[src/rtl/clk_sel_ctrl.sv]
// Glitch-free clock source selector: drops all gate enables for OFF_CYCLES clk cycles
// before enabling the newly requested source. Outputs registered; requests ignored while busy.
module clk_sel_ctrl #(
    parameter int NUM_CLK     = 4,
    parameter int OFF_CYCLES  = 4,
    parameter int DEFAULT_SEL = 0,
    localparam int SEL_W      = (NUM_CLK > 2) ? $clog2(NUM_CLK) : 1
) (
    input  logic               clk,
    input  logic               rst,
    input  logic               req_valid,
    input  logic [SEL_W-1:0]   req_sel,
    output logic               req_ready,
    output logic [NUM_CLK-1:0] clk_en,
    output logic [SEL_W-1:0]   cur_sel,
    output logic               busy,
    output logic               done,
    output logic               err,
    output logic [7:0]         switch_cnt
);

    typedef enum logic {
        IDLE = 1'b0,
        GAP  = 1'b1
    } state_t;

    localparam logic [SEL_W:0]     NUM_CLK_W = (SEL_W + 1)'(NUM_CLK);
    localparam logic [SEL_W-1:0]   DEF_SEL   = SEL_W'(DEFAULT_SEL);
    localparam logic [NUM_CLK-1:0] DEF_EN    = NUM_CLK'(1) << DEFAULT_SEL;
    localparam logic [7:0]         GAP_LOAD  = 8'(OFF_CYCLES - 1);

    state_t             state_q, state_d;
    logic [7:0]         cnt_q, cnt_d;
    logic [SEL_W-1:0]   tgt_q, tgt_d;
    logic [SEL_W-1:0]   sel_q, sel_d;
    logic [NUM_CLK-1:0] en_q, en_d;
    logic               done_q, done_d;
    logic               err_q, err_d;
    logic [7:0]         swc_q, swc_d;

    function automatic logic [NUM_CLK-1:0] onehot(input logic [SEL_W-1:0] idx);
        onehot = NUM_CLK'(1) << idx;
    endfunction

    always_comb begin
        state_d = state_q;
        cnt_d   = cnt_q;
        tgt_d   = tgt_q;
        sel_d   = sel_q;
        en_d    = en_q;
        done_d  = 1'b0;
        err_d   = 1'b0;
        swc_d   = swc_q;
        case (state_q)
            IDLE: begin
                if (req_valid) begin
                    if ({1'b0, req_sel} >= NUM_CLK_W) begin
                        err_d = 1'b1;
                    end else if (req_sel == sel_q) begin
                        done_d = 1'b1;
                    end else begin
                        tgt_d   = req_sel;
                        en_d    = '0;
                        cnt_d   = GAP_LOAD;
                        state_d = GAP;
                    end
                end
            end
            GAP: begin
                if (cnt_q != 8'd0) begin
                    cnt_d = cnt_q - 8'd1;
                end else begin
                    // Gap has elapsed: the new source can be gated on safely.
                    en_d    = onehot(tgt_q);
                    sel_d   = tgt_q;
                    done_d  = 1'b1;
                    state_d = IDLE;
                    if (swc_q != 8'hFF) begin
                        swc_d = swc_q + 8'd1;
                    end
                end
            end
            default: state_d = IDLE;
        endcase
    end

    always_ff @(posedge clk or posedge rst) begin
        if (rst) begin
            state_q <= IDLE;
            cnt_q   <= 8'd0;
            tgt_q   <= DEF_SEL;
            sel_q   <= DEF_SEL;
            en_q    <= DEF_EN;
            done_q  <= 1'b0;
            err_q   <= 1'b0;
            swc_q   <= 8'd0;
        end else begin
            state_q <= state_d;
            cnt_q   <= cnt_d;
            tgt_q   <= tgt_d;
            sel_q   <= sel_d;
            en_q    <= en_d;
            done_q  <= done_d;
            err_q   <= err_d;
            swc_q   <= swc_d;
        end
    end

    assign req_ready  = (state_q == IDLE);
    assign busy       = (state_q == GAP);
    assign clk_en     = en_q;
    assign cur_sel    = sel_q;
    assign done       = done_q;
    assign err        = err_q;
    assign switch_cnt = swc_q;

endmodule

[config.mk]
export PLATFORM = ihp-sg13g2
export DESIGN_NAME = clk_sel_ctrl
export DESIGN_NICKNAME = d
export VERILOG_FILES = /design/src/rtl/clk_sel_ctrl.sv
export SDC_FILE = /design/constraint.sdc
export NUM_CORES = 1
export LEC_CHECK = 0
export ABC_AREA = 1
export BUFFER_PORTS_ARGS = -buffer_cell sg13g2_buf_2
export CAP_MARGIN = 20
export CORE_UTILIZATION = 54
export CTS_CLUSTER_SIZE = 4
export DETAILED_ROUTE_END_ITERATION = 16
export PLACE_DENSITY = 0.78
export REMOVE_ABC_BUFFERS = 1
export SYNTH_ARGS = -nofsm -noshare
export SYNTH_HDL_FRONTEND = slang
export SYNTH_SLANG_ARGS = --single-unit
[constraint.sdc]
create_clock -name clk -period 1.6 [get_ports clk]
set_clock_uncertainty 0.05 [all_clocks]
set_input_delay 0.24 -clock clk [delete_from_list [all_inputs] [get_ports clk]]
set_output_delay 0.24 -clock clk [all_outputs]
set_load 0.005 [all_outputs]
* After elaboration in Yosys (flattened, before gate mapping)
Cells that the tools add are included.
Storage, ports and cells: memory bits (read-only) 0, memories 0, RAM bits 0, logic and storage cells 41, output and inout port bits 18, bits in latches 0, register bits after elaboration 26, bits of input ports 5
Operators by class: divide/modulo/power cells 0, shift-type cells 1, bitwise gates (word level) 3, reductions and logical operators 6, equal/unequal tests 6, mux-type cells 16, multiply operators 0, $lt $le $gt $ge 0, $add $sub $neg 2
Operators with widths (number):
- $mux W8 | 3
- $pmux W8 S2 | 1
- $mux W4 | 3
- $reduce_and A3 Y1 | 4
- $add A8 B1 Y8 const B | 1
- $ne A8 B8 Y1 const B | 1
- $pmux W4 S2 | 1
- $reduce_bool A8 Y1 | 1
- $sub A8 B1 Y8 const B | 1
- $mux W1 | 6
- $ne A2 B2 Y1 const B | 3
- $pmux W1 S2 | 2
- $shl A1 B2 Y4 const A | 1
- $not A1 Y1 | 3
- $eq A2 B2 Y1 | 1
- $ne A2 B1 Y1 const B | 1
- $reduce_and A2 Y1 | 1

* Logic depth before layout (Yosys ltp)
Gate-level depths: netlist (run 1).
depth after elaboration 4, depth in mapped cells 8, mapped depth without buffers 8

* Least setup slack after synthesis (run 1)
No wires, ideal clock.
kind register to register, start reg swc_q[0], in the netlist switch_cnt[0], end reg swc_q[0], in the netlist switch_cnt[0], period minus slack after synthesis 1113 ps, cell stages (with the launch flop) 8, slack 487 ps, data required time 1431 ps, path buffers 1, setup time 119 ps, data arrival time 944 ps, cells stage by stage dfrbpq_1 nand3_1 nor3_2 nand4_1 buf_2 nand3_1 nand2_1 nand2_1
Between the ends: longest elaborated chain between the ends 2, elaborated cells on any way between the ends 3, those cells by class add/sub (1); eq/ne (1); reduce/logical (1)
Ends and longest elaborated chain:
- start, declared | line 39 | logic [7:0] swc_q, swc_d;
- start signal, assigned | line 105 | swc_q <= swc_d;
- branches (longest 2 deep; another with $add A8 B1 Y8)
Several ways; the timed one is not identified. A chain may end at the register's enable or synchronous reset.

* Worst setup path in the final report (run 1)
start reg cnt_q[0], end reg sel_q[0], in the netlist cur_sel[0]
Between the ends: longest elaborated chain between the ends 3
Ends and longest elaborated chain:
- start, declared | line 33 | logic [7:0] cnt_q, cnt_d;
- start signal, assigned | line 99 | cnt_q <= cnt_d;
- $reduce_bool A8 Y1 | line 70 | if (cnt_q != 8'd0) begin
- $not A1 Y1 (no line)
- $reduce_and A2 Y1 (no line)
- end signal, assigned | line 101 | sel_q <= sel_d;
- end, declared | line 35 | logic [SEL_W-1:0] sel_q, sel_d;
No other way between the ends.

==> impl_metrics.csv, run 1 <==
group,metric,value,unit
run_status,outcome,"completed",
grt,grt_pass1_wl,6870,um
finish,antenna_cells,0,
detailed_routing,wl,4080,um
yosys,syn-instance-count,168,
detailed_routing,ant_nets,0,
yosys,netlist_area,0.00250,sq mm
floorplan,pin_count,23,
placed_design,gp_congestion,0.478,
timing,fmax,752,MHz
timing,max_slew_margin,88.6,%
detailed_routing,vias_per_cell,5.79,
worst_hold_path,hold_depth,3,
floorplan,num_rows,17,
critical_path,r2r_slack,270,ps
floorplan,die_area,0.0106,sq mm
finish,postLayoutCellArea,0.00276,sq mm
detailed_routing,drc,0,
critical_path,reg2reg_from,"cnt_q[0]",
floorplan,nWellTaps,0,
placed_design,dp_hpwl,3210,um
yosys,dominantRegCellSynth,"dfrbpq_1",
timing,drv_fanout,0,
critical_path,critPathMaxFanout,7,
cts,postCtsSetupBuffers,0,
yosys,ys_top_cells_by_area,"dfrbpq_1 (51%), nand2_1 (16%), nand3_1 (9.1%)",
yosys,synth-compound-area-share,5.95,%
grt,grt_pass1_vias,1168,
critical_path,timing.critical_path.slowest_cell_delay,230,ps
placed_design,port-buffer-count,21,
yosys,netlist.area_leader.share,50.9,%
timing,tns,0,ps
power,p_per_area,794,mW/mm^2
critical_path,reg2reg_to,"cur_sel[0]",
yosys,yosysMostFrequentCell,"nand2_1",
timing,slew_violations,0,
timing,hold_viol_final,0,
critical_path,crit_type,"reg -> reg",
yosys,synthXorXnorAreaFrac,3.48,%
detailed_routing,num_vias,1158,
critical_path,endpoint_kind,"flop",
power,leakagePower,110,nW
cts,numClockSinks,26,
floorplan,die_y,103,um
detailed_routing,wl_per_cell,20.4,um
floorplan,die_x,103,um
cts,clkLatencyLatePin,200,ps
cts,cts-resized-gates,0,
yosys,synth_top_area_cell,"dfrbpq_1",
critical_path,cp-startpoint,"cnt_q[0]",
finish,final_net_count,205,
detailed_routing,drt-initial-drc-count,99,
yosys,synth_simple_gate_area_share,33.4,%
cts,cts-root-buf,"buf_2",
floorplan,start_util,57.5,%
cts,clk_pin_slew,70,ps
power,ir_drop,7.37,mV
timing,rsz0062_at_grt,"no",
cts,cts_hold_buf,0,
yosys,synth_warnings,1,
finish,drive_above_1_share,19.0,%
timing,tightest_slew,286,ps
timing,finalWorstPathRequiredPeriod,1330,ps
critical_path,crit_cells,6,
yosys,synthDistinctLibCells,23,
yosys,ys_ff_latch,26,
yosys,ys_seq_area_share,50.9,%
finish,areaGrowthSynthToFinish,10.4,%
critical_path,worst-path-buf-inv,1,
timing,finalSetupViolCount,0,
critical_path,critPathArrivalTime,1360,ps
critical_path,slowest_stage,"dfrbpq_1",
cts,cts_tree,"done",
critical_path,required,1630,ps
yosys,synth.area.mux_share,0,%
yosys,synth_comb_area_leader,"simple AND/OR/NAND/NOR gates",
grt,grt_use_total,5.72,%
critical_path,crit_path_cell_trace,"nor2_2 > nand4_1 > nor3_2 > nand3_1 > buf_1 > o21ai_1",
placed_design,placed_cell_area,0.00271,sq mm
critical_path,cpLargestDelayFamily,"simple AND/OR/NAND/NOR gates",
grt,grt_max_degree,9,
worst_hold_path,hp-class,"in -> reg",
yosys,synth_common_cells,"nand2_1 (54), dfrbpq_1 (26), nand3_1 (25)",
run,maxCapViolCount,0,
grt,grt-ovfl-total,0,
grt,antenna_found_initial,0,
critical_path,worstRegToRegCells,6,
floorplan,core-area,0.00435,sq mm
critical_path,cp-endpoint,"cur_sel[0]",
yosys,syn_avg_cell_area,14.9,sq um
detailed_routing,dr.pass1.iters,4,
cts,cts-htree-levels,2,
critical_path,critPathLaunchType,"flop",
cts,cts.path.max_buffers,2,
timing,final.period_utilization,83.1,%
cts,cts_inserted_buffers,5,
sequential cells by signal, summed over array words and instances, names as in the netlist:
| signal | flops |
|---|---|
| busy | 1 |
| cnt_q | 8 |
| clk_en | 4 |
| done | 1 |
| tgt_q | 2 |
| switch_cnt | 8 |
| cur_sel | 2 |
layer usage:
layer	wire, um	global-route usage [%]
Metal5	0	0
Metal4	84	0
Metal3	1740	8.66
Metal2	2250	15.1
worst reg2reg max path, stage by stage (launching register included):
cell and delay, ps:
dfrbpq_1 230, nor2_2 100, nand4_1 230, nor3_2 140, nand3_1 190, buf_1 170
o21ai_1 100
metrics by stage:
| stage | hold slack [ps] | std cells | worst slack (ps) | util [%] | total power, W |
|---|---|---|---|---|---|
| after CTS | 157 | 200 | 259 | 63.5 | 0.00221 |
| after detailed placement | 243 | 193 | 292 | 62.2 | 0.00203 |
| after global routing | 145 | 200 | 106 | 63.5 | 0.00235 |
| after floorplan | 226 | 162 | 355 | - | 0.00175 |
| after global placement | 239 | 193 | 340 | 62.2 | 0.00199 |
| final | 166 | 200 | 271 | 63.5 | 0.00219 |
final cells by class:
class | instances | area, sq um
Timing Repair Buffer | 31 | 265
Tie cell | 1 | 7.26
Sequential cell | 26 | 1270
Inverter | 16 | 88.9
Clock inverter | 2 | 10.9
Multi-Input combinational cell | 119 | 1070
Clock buffer | 5 | 45.4
Fill cell | 241 | 1590
cells in the final DEF (no fill, tap or decap), drive strengths merged:
cell     n
nand2   57
nand3   25
nor4     1
a21o     1
o21ai    7
tielo    1
nand4    2
nor2     1
a21oi    8
nand2b   1
xor2     2
inv     18
buf     36
nor2b    4
dfrbpq  26
nor3     6
xnor2    4
logic make-up after synthesis:
logic type | count (synthesis)
compound gates | 16
xor+xnor | 6
buf+inv | 22
flops | 26
other cells | 1
simple gates | 97
worst min path at each step:
stage                  startpoint            end
floorplan               clk_en[0]      clk_en[0]
global placement    switch_cnt[4]  switch_cnt[4]
detailed placement  switch_cnt[4]  switch_cnt[4]
CTS                    req_sel[0]       tgt_q[0]
global route           req_sel[0]       tgt_q[0]
finish                 req_sel[0]       tgt_q[0]
where the power goes:
| part | total (W) | switching, W | internal [W] |
|---|---|---|---|
| registers | 0.00130 | 0.000117 | 0.00119 |
| logic | 0.000698 | 0.000412 | 0.000286 |
| clock network | 0.000193 | 0.000127 | 0.0000665 |
Power figures use the tool's default switching activity.
==> run 2, diff against run 1 <==
CORE_UTILIZATION = 51   (was 54)
PLACE_DENSITY = 0.77   (was 0.78)
clock period = 1.1 ns   (was 1.6 ns; I/O delays follow)
==> run 2 against run 1 <==
Compared with the run above:
- the flow now finishes with violations (setup timing)
- design area up 15%
- sequential cell count unchanged
- worst setup slack worse by 450 ps
- utilization up 3.6 points
- global-route usage up 0.97 points
- register-to-register slack worse by 450 ps
- clock power up 93%
- wire length up 25%
- sequential share of layout area down 6.0 points
- combinational power up 120%
- critical path type unchanged
- largest power group unchanged
==> impl_metrics.csv, run 2 (synthesized netlist as in run 1, its figures left out) <==
group,metric,value,unit
run_status,outcome,"complete, but fails checks",
run_status,violations,"setup timing",
detailed_routing,wl_per_cell,21.4,um
timing,fin_ws,-174,ps
detailed_routing,vias_per_cell,5.69,
timing,slew_violations,0,
finish,areaGrowthSynthToFinish,27.0,%
grt,antenna_found_initial,0,
finish,utilization,67.1,%
worst_hold_path,hold_depth,3,
finish,fillCellCount,242,
detailed_routing,drc,0,
power,p_clk_share,9.9,%
detailed_routing,wl_metal2,2930,um
power,leakagePower,115,nW
finish,stdcell_count,238,
detailed_routing,dr_wl_metal4,352,um
critical_path,crit_path_cell_trace,"nor2_2 > nand3_1 > nor3_2 > nand3_1 > nand2_2 > nand2_2 > buf_4 > nand2_1 > nand2_1",
grt,grt_pass1_wl,8000,um
timing,fmax,785,MHz
critical_path,worstRegToRegCells,9,
power,combPwrFrac,40.3,%
timing,finalSetupViolCount,24,
floorplan,num_rows,18,
finish,layout_commonest_cell,"nand2_1",
finish,drive_above_1_share,22.3,%
cts,clk_pin_slew,50,ps
floorplan,die_x,105,um
floorplan,core-area,0.00474,sq mm
floorplan,start_util,52.8,%
critical_path,critPathMaxFanout,4,
critical_path,critPathArrivalTime,1310,ps
placed_design,dp_hpwl,3440,um
worst_hold_path,hold_end,"tgt_q[0]",
critical_path,timing.critical_path.slowest_cell_delay,200,ps
detailed_routing,metal3_length,1810,um
power,swShare,30.5,%
placed_design,gp_congestion,0.517,
critical_path,r2r_slack,-170,ps
floorplan,die_y,105,um
grt,grt_max_degree,9,
finish,antenna_cells,0,
critical_path,slowest_stage,"dfrbpq_1",
worst_hold_path,worstHoldStart,"req_sel[0]",
grt,grt_use_total,6.68,%
placed_design,port-buffer-count,21,
cts,cts_inserted_buffers,5,
floorplan,nWellTaps,0,
power,ir_drop,14.0,mV
timing,final.period_utilization,116,%
timing,rsz0062_at_grt,"yes",
timing,finalWorstPathRequiredPeriod,1270,ps
floorplan,pin_count,23,
timing,tightest_slew,194,ps
cts,clkLatencyLatePin,190,ps
finish,final_net_count,243,
finish,seq_area,0.00127,sq mm
critical_path,critPathLaunchType,"flop",
placed_design,dp_cells,209,
cts,cts.path.max_buffers,2,
grt,grt_pass1_vias,1309,
cts,numClockSinks,26,
cts,cts_tree,"done",
detailed_routing,num_vias,1354,
cts,cts-root-buf,"buf_4",
detailed_routing,dr.max_layer_used,"Metal4",
power,seq_power_share,49.7,%
critical_path,reg2reg_to,"cnt_q[6]",
grt,grt-ovfl-total,0,
cts,cts_hold_buf,0,
floorplan,die_area,0.0110,sq mm
power,p_int,0.00261,W
detailed_routing,wl,5100,um
detailed_routing,ant_nets,0,
timing,hold_viol_final,0,
detailed_routing,drt-initial-drc-count,107,
finish,final_cell_mix,"nand2_1 (50), buf_1 (37), dfrbpq_1 (26)",
critical_path,endpoint_kind,"flop",
critical_path,reg2reg_from,"cnt_q[0]",
detailed_routing,dr.pass1.iters,4,
finish,multi_input_area,0.00109,sq mm
critical_path,required,1130,ps
timing,max_slew_margin,92.3,%
power,p_per_area,1180,mW/mm^2
critical_path,crit_type,"reg -> reg",
cts,cts-htree-levels,2,
run,maxCapViolCount,0,
worst_hold_path,hp-class,"in -> reg",
timing,drv_fanout,0,
power,p_sw,0.00115,W
## run 2: changes by cell type in the layout (fill, tap and decap cells not counted)
| cell | change |
|---|---|
| inv_2 | +1 |
| nand2_2 | +4 |
| buf_4 | +11 |
| nand2_1 | -4 |
| buf_1 | +28 |
| buf_2 | -4 |
| buf_8 | +3 |
| inv_1 | -1 |
## run 2: critical path: cells and delay by family (launching register included)
kind,cells,cell delay [ps]
buffers and inverters,1,100
DFF,1,200
and+or+nand+nor,8,820
## run 2: metrics by stage
step / setup TNS (ps) / instance area (sq um) / worst slack (ps) / total power, W / hold WS, ps
after floorplan: -2180 / 2440 / -145 / 0.00255 / 214
after detailed placement: -305 / 2880 / -48.3 / 0.00311 / 239
after global routing: -4700 / 3180 / -255 / 0.00401 / 92.5
after global placement: -2.27 / 2880 / -2.27 / 0.00305 / 238
final: -2620 / 3180 / -174 / 0.00376 / 95.4
after CTS: -34.8 / 3100 / -9.42 / 0.00364 / 89.1
## run 2: power groups by stage
stage | registers, W | logic [W] | clock network [W]
floorplan | 0.00191 | 0.000642 | 0
global placement | 0.00187 | 0.00118 | 0
detailed placement | 0.00189 | 0.00123 | 0
CTS | 0.00187 | 0.00139 | 0.000382
global route | 0.00190 | 0.00168 | 0.000427
finish | 0.00187 | 0.00152 | 0.000373
## run 2: how the worst max path moves through the flow
stage | startpoint | endpoint | slack (ps) | depth (start not counted)
3_5_place_dp | cnt_q[2] | switch_cnt[4] | -50 | 7
5_1_grt | cnt_q[0] | cnt_q[0] | -250 | 9
4_1_cts | cnt_q[0] | cnt_q[6] | -9 | 9
6_report | cnt_q[0] | cnt_q[6] | -170 | 9
3_3_place_gp | cnt_q[0] | switch_cnt[5] | -2 | 7
2_1_floorplan | switch_cnt[0] | switch_cnt[0] | -150 | 6
## run 2: layout make-up
class,instances,area share (%)
multi-input cells,119,34.2
clock inverters,2,0.343
inverters,16,2.86
tie cells,1,0.228
repair buffers,69,20.0
clock buffers,5,2.28
flip-flops and latches,26,40.1
## run 2: routing by layer
| layer | vias up | GRT usage, % |
|---|---|---|
| Metal1 | 710 | - |
| Metal2 | 592 | 19.4 |
| Metal3 | 52 | 8.62 |
| Metal4 | 0 | 0.179 |
| Metal5 | - | 0 |
## run 2: what timing repair did
item,CTS,global route
cloned,0,0
endpoints found under the hold margin,0,0
endpoints found under the setup margin,15,24
pin swaps,3,6
gates resized for setup,3,3
setup buffers,12,10
==> run 3, diff against run 2 <==
--- a/config.mk
+++ b/config.mk
@@ -9,4 +9,5 @@
 export BUFFER_PORTS_ARGS = -buffer_cell sg13g2_buf_2
 export CAP_MARGIN = 20
+export CORE_MARGIN = 35
 export CORE_UTILIZATION = 51
 export CTS_CLUSTER_SIZE = 4
==> constraint.sdc (replaced) <==
create_clock -name clk -period 1.1 [get_ports clk]
set_clock_uncertainty 0.05 [all_clocks]
set_input_delay 0.11 -clock clk [delete_from_list [all_inputs] [get_ports clk]]
set_output_delay 0.11 -clock clk [all_outputs]
set_load 0.005 [all_outputs]
==> run 3 against run 2 <==
Compared with the run above:
- the flow still finishes with violations (setup timing)
- non-clock buffer count decreased by 11
- wire length decreased by 2.9%
- die area increased by 78%
- sequential share of layout area increased by 1.7 points
- register-to-register slack improved by 60 ps
- combinational power decreased by 13%
- total power decreased by 5.6%
- fmax increased by 5.0%
- highest routed layer unchanged
- global-route usage decreased by 3.4 points
- final cell count decreased by 4.6%
- design area decreased by 4.2%
- clock power decreased by 2%
==> impl_metrics.csv, run 3 (synthesized netlist as in run 1, its figures left out) <==
group,metric,value,unit
critical_path,endpoint_kind,"flop",
floorplan,die_y,140,um
critical_path,critPathArrivalTime,1230,ps
critical_path,critPathLaunchType,"flop",
cts,cts-htree-levels,2,
cts,numClockSinks,26,
detailed_routing,drc,0,
run_status,outcome,"complete, but fails checks",
critical_path,worst-path-buf-inv,0,
floorplan,start_util,55.9,%
grt,grt-ovfl-total,0,
cts,clk_pin_slew,50,ps
detailed_routing,wl,4950,um
floorplan,num_rows,17,
critical_path,required,1120,ps
finish,drive_above_1_share,21.6,%
finish,utilization,68.1,%
finish,layout_commonest_cell,"nand2_1",
detailed_routing,dr_wl_metal4,99,um
worst_hold_path,hold_depth,3,
finish,areaGrowthSynthToFinish,21.7,%
critical_path,crit_path_cell_trace,"nor2_2 > nand3_1 > nor3_2 > nand3_1 > nand2_2 > nand2_2 > nand2_1 > nand2_1",
timing,fmax,824,MHz
critical_path,reg2reg_from,"cnt_q[0]",
timing,hold_viol_final,0,
worst_hold_path,hp-class,"in -> reg",
detailed_routing,wl_metal2,2800,um
power,seq_power_share,52.1,%
critical_path,cpLargestDelayFamily,"simple AND/OR/NAND/NOR gates",
timing,final.period_utilization,110,%
finish,final_net_count,232,
critical_path,slowest_stage,"dfrbpq_1",
detailed_routing,vias_per_cell,5.52,
finish,antenna_cells,0,
timing,tightest_slew,202,ps
critical_path,timing.critical_path.slowest_cell_delay,190,ps
cts,cts.path.max_buffers,2,
detailed_routing,dr.pass1.iters,4,
timing,hold_slack,48.0,ps
power,leakagePower,103,nW
critical_path,reg2reg_to,"cnt_q[2]",
cts,cts-root-buf,"buf_4",
floorplan,core-area,0.00447,sq mm
detailed_routing,num_vias,1254,
floorplan,die_area,0.0196,sq mm
power,combPwrFrac,37.6,%
critical_path,crit_type,"reg -> reg",
grt,antenna_found_initial,0,
critical_path,r2r_slack,-110,ps
detailed_routing,wl_per_cell,21.8,um
timing,finalSetupViolCount,24,
grt,grt_pass1_wl,7680,um
timing,slew_violations,0,
run,maxCapViolCount,0,
timing,rsz0062_at_grt,"yes",
placed_design,dp_hpwl,3840,um
timing,max_slew_margin,91.9,%
floorplan,pin_count,23,
grt,grt_pass1_vias,1276,
timing,fin_ws,-113,ps
critical_path,worstRegToRegCells,8,
timing,tns,-1570,ps
power,total_power,0.00355,W
power,p_int,0.00248,W
cts,cts_hold_buf,0,
power,swShare,30.0,%
floorplan,die_x,140,um
critical_path,critPathMaxFanout,8,
detailed_routing,metal3_length,2050,um
critical_path,cp-startpoint,"cnt_q[0]",
finish,final_cell_mix,"nand2_1 (50), buf_1 (29), dfrbpq_1 (26)",
critical_path,cp-endpoint,"cnt_q[2]",
power,ir_drop,7.51,mV
power,p_sw,0.00106,W
timing,drv_fanout,0,
placed_design,gp_congestion,0.494,
detailed_routing,dr.max_layer_used,"Metal4",
placed_design,port-buffer-count,21,
grt,grt_use_total,3.33,%
critical_path,crit_cells,8,
cts,clkLatencyLatePin,190,ps
power,p_per_area,1170,mW/mm^2
detailed_routing,drt-initial-drc-count,39,
run_status,violations,"setup timing",
power,p_clk_share,10.3,%
floorplan,nWellTaps,0,
timing,finalWorstPathRequiredPeriod,1210,ps
detailed_routing,ant_nets,0,
cts,cts_tree,"done",
grt,grt_max_degree,9,
cts,cts_inserted_buffers,5,
run 3: cell types whose count changed in the layout (fill, tap and decap cells not counted):
cell   change
inv_1      +1
buf_8      -2
buf_4      -3
buf_2      +2
inv_2      -1
buf_1      -8
run 3: power by group through the flow:
stage / Combinational, W / Sequential, W / Clock (W)
finish: 0.00133 / 0.00185 / 0.000366
CTS: 0.00130 / 0.00185 / 0.000374
global placement: 0.00118 / 0.00186 / 0
floorplan: 0.000642 / 0.00191 / 0
detailed placement: 0.00122 / 0.00187 / 0
global route: 0.00149 / 0.00187 / 0.000407
run 3: layout make-up:
| cell class | instances | area, sq um |
|---|---|---|
| Clock inverter | 2 | 10.9 |
| Multi-Input combinational cell | 119 | 1090 |
| Clock buffer | 5 | 72.6 |
| Inverter | 16 | 88.9 |
| Timing Repair Buffer | 58 | 504 |
| Sequential cell | 26 | 1270 |
| Tie cell | 1 | 7.26 |
| Fill cell | 233 | 1430 |
run 3: worst min-delay path by stage:
stage,start,endpoint,slack [ps]
global placement,clk_en[2],clk_en[2],240
detailed placement,clk_en[2],clk_en[2],240
finish,req_sel[1],tgt_q[1],50
CTS,req_sel[1],tgt_q[1],40
global route,req_sel[1],tgt_q[1],50
floorplan,req_sel[0],tgt_q[0],160
run 3: per-stage QoR:
step | instance area, sq um | setup slack [ps] | cells
after floorplan | 2440 | -145 | 162
after global placement | 2860 | 15.9 | 212
after detailed placement | 2860 | -53.0 | 212
after CTS | 3010 | -21.5 | 224
after global routing | 3040 | -174 | 227
final | 3040 | -113 | 227
run 3: repair_timing:
| item | CTS | global route |
|---|---|---|
| pin swaps | 2 | 4 |
| hold endpoints to repair | 0 | 0 |
| setup buffers | 5 | 3 |
| gates resized for setup | 4 | 4 |
| setup endpoints to repair | 18 | 23 |
run 3: worst register-to-register path: stages (launching register included):
cell      delay [ps]
dfrbpq_1         190
nor2_2            80
nand3_1          120
nor3_2           130
nand3_1          180
nand2_2           80
nand2_2          130
nand2_1           90
nand2_1           50
run 3: layer usage:
layer   vias to the layer above  GRT usage, %
Metal1                      679             -
Metal2                      551          8.31
Metal3                       24          5.30
Metal4                        0             0
Metal5                        -             0
